## src/rtl/mips_fetch_pkg.sv

```systemverilog
// Shared definitions for the MIPS instruction-fetch path: default widths,
// reset vector, PC increment and the fetch sequencer state encoding.
package mips_fetch_pkg;

    localparam int          ADDR_W_DEF       = 32;
    localparam int          DATA_W_DEF       = 32;
    localparam logic [31:0] RESET_VECTOR_DEF = 32'h0000_0000;
    localparam int          PC_INC           = 4;

    typedef enum logic [1:0] {
        ST_IDLE = 2'd0,
        ST_REQ  = 2'd1,
        ST_WAIT = 2'd2,
        ST_DROP = 2'd3
    } fetch_state_t;

endpackage

```

## src/rtl/fetch_fifo2.sv

```systemverilog
// Two-entry {pc, instr} queue between the fetch port and decode.
// Flush dominates push and pop; a pop on an empty queue is ignored.
module fetch_fifo2 #(
    parameter int ADDR_W = 32,
    parameter int DATA_W = 32
) (
    input  logic              clk,
    input  logic              rst_n,
    input  logic              push,
    input  logic [ADDR_W-1:0] push_pc,
    input  logic [DATA_W-1:0] push_data,
    input  logic              pop,
    input  logic              flush,
    output logic              vld,
    output logic [ADDR_W-1:0] head_pc,
    output logic [DATA_W-1:0] head_data,
    output logic [1:0]        count
);

    logic [ADDR_W-1:0] pc_q   [2];
    logic [DATA_W-1:0] data_q [2];
    logic              wr_ptr;
    logic              rd_ptr;
    logic              do_push;
    logic              do_pop;

    assign do_pop  = pop && (count != 2'd0);
    assign do_push = push && ((count != 2'd2) || do_pop);

    always_ff @(posedge clk or negedge rst_n) begin
        if (!rst_n) begin
            count  <= 2'd0;
            wr_ptr <= 1'b0;
            rd_ptr <= 1'b0;
            for (int i = 0; i < 2; i++) begin
                pc_q[i]   <= '0;
                data_q[i] <= '0;
            end
        end else if (flush) begin
            count  <= 2'd0;
            wr_ptr <= 1'b0;
            rd_ptr <= 1'b0;
        end else begin
            if (do_push) begin
                pc_q[wr_ptr]   <= push_pc;
                data_q[wr_ptr] <= push_data;
                wr_ptr         <= ~wr_ptr;
            end
            if (do_pop) begin
                rd_ptr <= ~rd_ptr;
            end
            case ({do_push, do_pop})
                2'b10:   count <= count + 2'd1;
                2'b01:   count <= count - 2'd1;
                default: count <= count;
            endcase
        end
    end

    assign vld       = (count != 2'd0);
    assign head_pc   = pc_q[rd_ptr];
    assign head_data = data_q[rd_ptr];

endmodule

```

## src/rtl/pc_fetch_sequencer.sv

```systemverilog
// Next-PC generation and instruction-memory fetch sequencing with a
// two-entry decode buffer; redirects flush the buffer and squash in-flight data.
module pc_fetch_sequencer
    import mips_fetch_pkg::*;
#(
    parameter int                ADDR_W       = ADDR_W_DEF,
    parameter int                DATA_W       = DATA_W_DEF,
    parameter logic [ADDR_W-1:0] RESET_VECTOR = ADDR_W'(RESET_VECTOR_DEF)
) (
    input  logic              clk,
    input  logic              rst_n,
    input  logic              redirect_valid,
    input  logic [ADDR_W-1:0] redirect_pc,
    output logic              imem_req,
    output logic [ADDR_W-1:0] imem_addr,
    input  logic              imem_gnt,
    input  logic              imem_rvalid,
    input  logic [DATA_W-1:0] imem_rdata,
    output logic              instr_valid,
    input  logic              instr_ready,
    output logic [DATA_W-1:0] instr_data,
    output logic [ADDR_W-1:0] instr_pc
);

    fetch_state_t      state;
    logic [ADDR_W-1:0] fetch_pc;
    logic [ADDR_W-1:0] inflight_pc;
    logic [ADDR_W-1:0] redir_pc;
    logic [1:0]        fifo_cnt;
    logic              outstanding;
    logic              credit;
    logic              req;
    logic              gnt_hit;
    logic              push;

    // A slot is reserved for every issued request, so in-flight data always fits.
    assign outstanding = (state == ST_WAIT) || (state == ST_DROP);
    assign credit      = ({1'b0, fifo_cnt} + {2'b00, outstanding}) < 3'd2;
    assign req         = (state == ST_REQ) && credit;
    assign gnt_hit     = req && imem_gnt;
    assign push        = (state == ST_WAIT) && imem_rvalid && !redirect_valid;
    assign redir_pc    = redirect_pc & ~ADDR_W'(3);

    assign imem_req  = req;
    assign imem_addr = fetch_pc;

    always_ff @(posedge clk or negedge rst_n) begin
        if (!rst_n) begin
            state    <= ST_IDLE;
            fetch_pc <= RESET_VECTOR;
        end else begin
            case (state)
                ST_IDLE: begin
                    state <= ST_REQ;
                    if (redirect_valid) fetch_pc <= redir_pc;
                end
                ST_REQ: begin
                    if (redirect_valid) begin
                        fetch_pc <= redir_pc;
                        if (gnt_hit) state <= ST_DROP;
                    end else if (gnt_hit) begin
                        fetch_pc <= fetch_pc + ADDR_W'(PC_INC);
                        state    <= ST_WAIT;
                    end
                end
                ST_WAIT: begin
                    if (redirect_valid) begin
                        fetch_pc <= redir_pc;
                        state    <= imem_rvalid ? ST_REQ : ST_DROP;
                    end else if (imem_rvalid) begin
                        state <= ST_REQ;
                    end
                end
                ST_DROP: begin
                    if (redirect_valid) fetch_pc <= redir_pc;
                    if (imem_rvalid)    state    <= ST_REQ;
                end
                default: state <= ST_IDLE;
            endcase
        end
    end

    // Address of the request in flight, paired with its response on push.
    always_ff @(posedge clk) begin
        if (gnt_hit) inflight_pc <= fetch_pc;
    end

    fetch_fifo2 #(
        .ADDR_W (ADDR_W),
        .DATA_W (DATA_W)
    ) u_fifo (
        .clk       (clk),
        .rst_n     (rst_n),
        .push      (push),
        .push_pc   (inflight_pc),
        .push_data (imem_rdata),
        .pop       (instr_ready),
        .flush     (redirect_valid),
        .vld       (instr_valid),
        .head_pc   (instr_pc),
        .head_data (instr_data),
        .count     (fifo_cnt)
    );

endmodule

```

## config.mk

```make
export PLATFORM = ihp-sg13g2
export DESIGN_NAME = pc_fetch_sequencer
export DESIGN_NICKNAME = d
export VERILOG_FILES = /design/src/rtl/mips_fetch_pkg.sv /design/src/rtl/fetch_fifo2.sv /design/src/rtl/pc_fetch_sequencer.sv
export SDC_FILE = /design/constraint.sdc
export NUM_CORES = 1
export LEC_CHECK = 0
export ABC_CLOCK_PERIOD_IN_PS = 1700
export BUFFER_PORTS_ARGS = -buffer_cell sg13g2_buf_4
export CAP_MARGIN = 0
export CELL_PAD_IN_SITES_DETAIL_PLACEMENT = 1
export CELL_PAD_IN_SITES_GLOBAL_PLACEMENT = 1
export CORE_UTILIZATION = 47
export DETAILED_ROUTE_END_ITERATION = 8
export GPL_TIMING_DRIVEN = 0
export HOLD_SLACK_MARGIN = 0.06
export PLACE_DENSITY = 0.84
export REMOVE_ABC_BUFFERS = 1
export SYNTH_ARGS = -nofsm -noshare
export SYNTH_HDL_FRONTEND = slang
export SYNTH_SLANG_ARGS = --single-unit
```

## constraint.sdc

```tcl
create_clock -name clk -period 1.7 [get_ports clk]
set_input_delay 0.085 -clock clk [delete_from_list [all_inputs] [get_ports clk]]
set_output_delay 0.085 -clock clk [all_outputs]
set_load 0.02 [all_outputs]
```

==> reports/metrics.cfg <==
[outcome]
status = finished with violations
violations = fanout limit

[route]
detail-route-antenna-nets = 0
wl_per_cell_um = 37.91
drt_iter0_drc = 286
metal4_length_um = 515
first_pass_iters = 4
dr_wl_metal3_mm = 17.82
drt_drc_violations_left = 0
drt-total-wl_mm = 39.92
routed_via_density = 6.355
vias = 6692
wl_metal2_mm = 21.58

[logic_synthesis]
ys_ff_latch = 190
synth.most_common_cell = mux2_1
synth_top_cell_area_share = 0.5783
synth_top_cells_by_area = dfrbpq_1, mux2_1, o21ai_1
ys_warn_count = 1
synth_cell_types = 34
seq_area_frac_synth = 0.5783
synth_commonest_cells = mux2_1, dfrbpq_1, o21ai_1, buf_1, nor2_1
synth_area_per_cell_um2 = 22.73
synth_top_cell_by_area = dfrbpq_1
synth_area_um2 = 16100
syn-instance-count = 708
synthFlopType = dfrbpq_1

[critical_path]
reg2reg_to = u_fifo.data_q[34]$_DFFE_PN0P_
r2r-start = state[0]$_DFFE_PN0P_
cp.arrival_ns = 1.88
ff2ff_setup_slack_ns = 0.07
worstPathRequired_ns = 1.96
crit_path_start_kind = flip-flop
reg2reg_depth = 8
crit_path_end_kind = flip-flop
path_class = reg2reg
crit_path_max_fanout = 8

[clock_tree]
clkTransAtPathRegs_ns = 0.03
cts-root-buf = buf_8
cts_max_level = 5
cts_tree = done
cts_num_sinks = 190
numCtsBuffers = 49
clock_latency_ns = 0.38
clockBufferDepth = 3

[global_routing]
overflow = 0
antenna_found_initial = 0
grt_pass1_wl_mm = 59.82
track_usage = 0.1101
grt_pass1_vias = 7386
grt_max_degree = 17

[cells_and_area]
syn_to_final_growth_pct = 32.82
drive_gt1_frac = 0.2355
multi_input_area_um2 = 6046
fillers = 1856
seq_area_um2 = 9310
nets = 1123
num_antenna_cells = 0
finalCoreUtilization = 0.6392

[pwr]
switching_share = 0.2147
power_frac_seq = 0.526
leakage_uw = 0.8449
combPwrFrac = 0.192
clockPowerShare = 0.282
intPower_uw = 11760
p_sw_uw = 3215
p_per_area_nw_per_um2 = 700.4
power_uw = 14970
ir_worst_vdd_mv = 8.131

[placed_design]
place_hpwl_mm = 27.38
io_buffer_count = 161
preCtsSetupSlack_ns = -0.8791
gp_congestion = 0.5514

[timing]
clock_skew_ns = 0.008400
rsz0062_at_grt = false
setup_tns_ns = 0
max_slew_margin = 0.8678
finalCritPeriodShare = 0.9573
slew_violations = 0
setup_viol = 0
fin_ws_ns = 0.07254
hold_viol = 0
fmax_mhz = 614.5
drv_fanout = 1
worst_pin_slew_ns = 0.3315
timing.final.crit_period_ns = 1.627

[floorplanning]
core-area_um2 = 33440
tapCellCount = 0
pin_count = 168
start_util = 0.4813
dieArea_um2 = 48420
die_h_um = 220.1
rows = 48
fp.dieW_um = 220.1

[flow_run]
drv_cap = 0

[worst_hold_path]
worstHoldStart = redirect_valid
whs_path_depth = 5
hold_path.class = in2reg
worstHoldEndpoint = imem_addr[2]$_DFFE_PN0P_

cells in the final DEF (no fill, tap or decap), drive strengths merged, types with 4 or more instances in the layout:
cell,instances
nand2b,9
inv,19
nor4,7
and4,10
nor3,9
dlygate4sd3,65
o21ai,36
nor2,29
a21oi,10
tielo,4
a221oi,12
xnor2,4
nand4,13
and2,7
tiehi,30
a22oi,13
dfrbpq,190
nor2b,4
and3,6
nand3,25
mux2,207
buf,307
nand2,28
worst max-delay path by stage:
stage / startpoint / endpoint / slack (ns) / cells past startpoint
final: state[0]$_DFFE_PN0P_ / u_fifo.data_q[34]$_DFFE_PN0P_ / 0.07 / 8
after global routing: u_fifo.count[1]$_DFFE_PN0P_ / u_fifo.data_q[10]$_DFFE_PN0P_ / 0.007 / 9
after CTS: imem_addr[2]$_DFFE_PN0P_ / imem_addr[20]$_DFFE_PN0P_ / 0.004 / 7
after detailed placement: redirect_valid / u_fifo.pc_q[24]$_DFFE_PN0P_ / -0.88 / 12
after global placement: redirect_valid / u_fifo.data_q[44]$_DFFE_PN0P_ / -4.67 / 5
after floorplan: state[0]$_DFFE_PN0P_ / u_fifo.data_q[32]$_DFFE_PN0P_ / -2.32 / 4
cell families (layout without fill, tap and decap cells):
logic type	Yosys count	after routing	share of synthesized area
AND/OR/NAND/NOR	153	153	0.08894
multiplexers	207	207	0.2334
buffers and inverters	78	391	0.04690
AO/OA/AOI/OAI	73	73	0.04709
flip-flops	190	190	0.5783
XOR/XNOR	5	5	0.004509
other	2	34	0.0009018
area by class of cell:
class / count / area share
Clock inverter: 2 / 0.0005093
Tie cell: 34 / 0.01154
Timing Repair Buffer: 323 / 0.1949
Sequential cell: 190 / 0.4355
Multi-Input combinational cell: 438 / 0.2828
Clock buffer: 49 / 0.07036
Inverter: 17 / 0.004414
registers in the layout, indices dropped and copies added, names as in the netlist:
| name | count |
|---|---|
| imem_addr | 30 |
| inflight_pc | 30 |
| state | 2 |
| u_fifo.count | 2 |
| u_fifo.data_q | 64 |
| u_fifo.pc_q | 60 |
| u_fifo.rd_ptr | 1 |
| u_fifo.wr_ptr | 1 |
layer usage:
| layer | GRT usage | part of all wire |
|---|---|---|
| Metal2 | 0.2767 | 0.54 |
| Metal3 | 0.1742 | 0.45 |
| Metal4 | 0 | 0.013 |
| Metal5 | 0 | 0 |
power groups by stage:
stage / registers [uW] / logic, uW / clock network [uW]
after floorplan: 7810 / 1400 / 0
after global placement: 7890 / 2660 / 0
after detailed placement: 7910 / 2730 / 0
after CTS: 7870 / 2860 / 4220
after global routing: 7960 / 3080 / 4440
final: 7870 / 2880 / 4220
stage by stage:
stage	cell area, um2	hold WS, ns	cells
floorplan	15670	0.1409	679
global placement	18000	0.2600	840
detailed placement	18690	0.2583	935
CTS	21300	0.2008	1051
global route	21380	0.2111	1053
finish	21380	0.2095	1053
worst max-delay path, cell delays in order (launching register included):
cell and delay [ns]:
dfrbpq_1 0.20, inv_1 0.04, nand4_1 0.18, nor3_1 0.15, buf_2 0.16, buf_2 0.19
buf_2 0.19, buf_2 0.19, mux2_1 0.20
what timing repair did:
| item | 4_1_cts | 5_1_grt |
|---|---|---|
| setup endpoints to repair | 137 | 119 |
| hold buffers | 65 | 0 |
| pin swaps | 1 | 2 |
| gates resized for setup | 16 | 18 |
| endpoints found under the hold margin | 100 | 0 |
| setup buffers | 1 | 2 |
No activity file was read; power rests on OpenSTA's default activity.
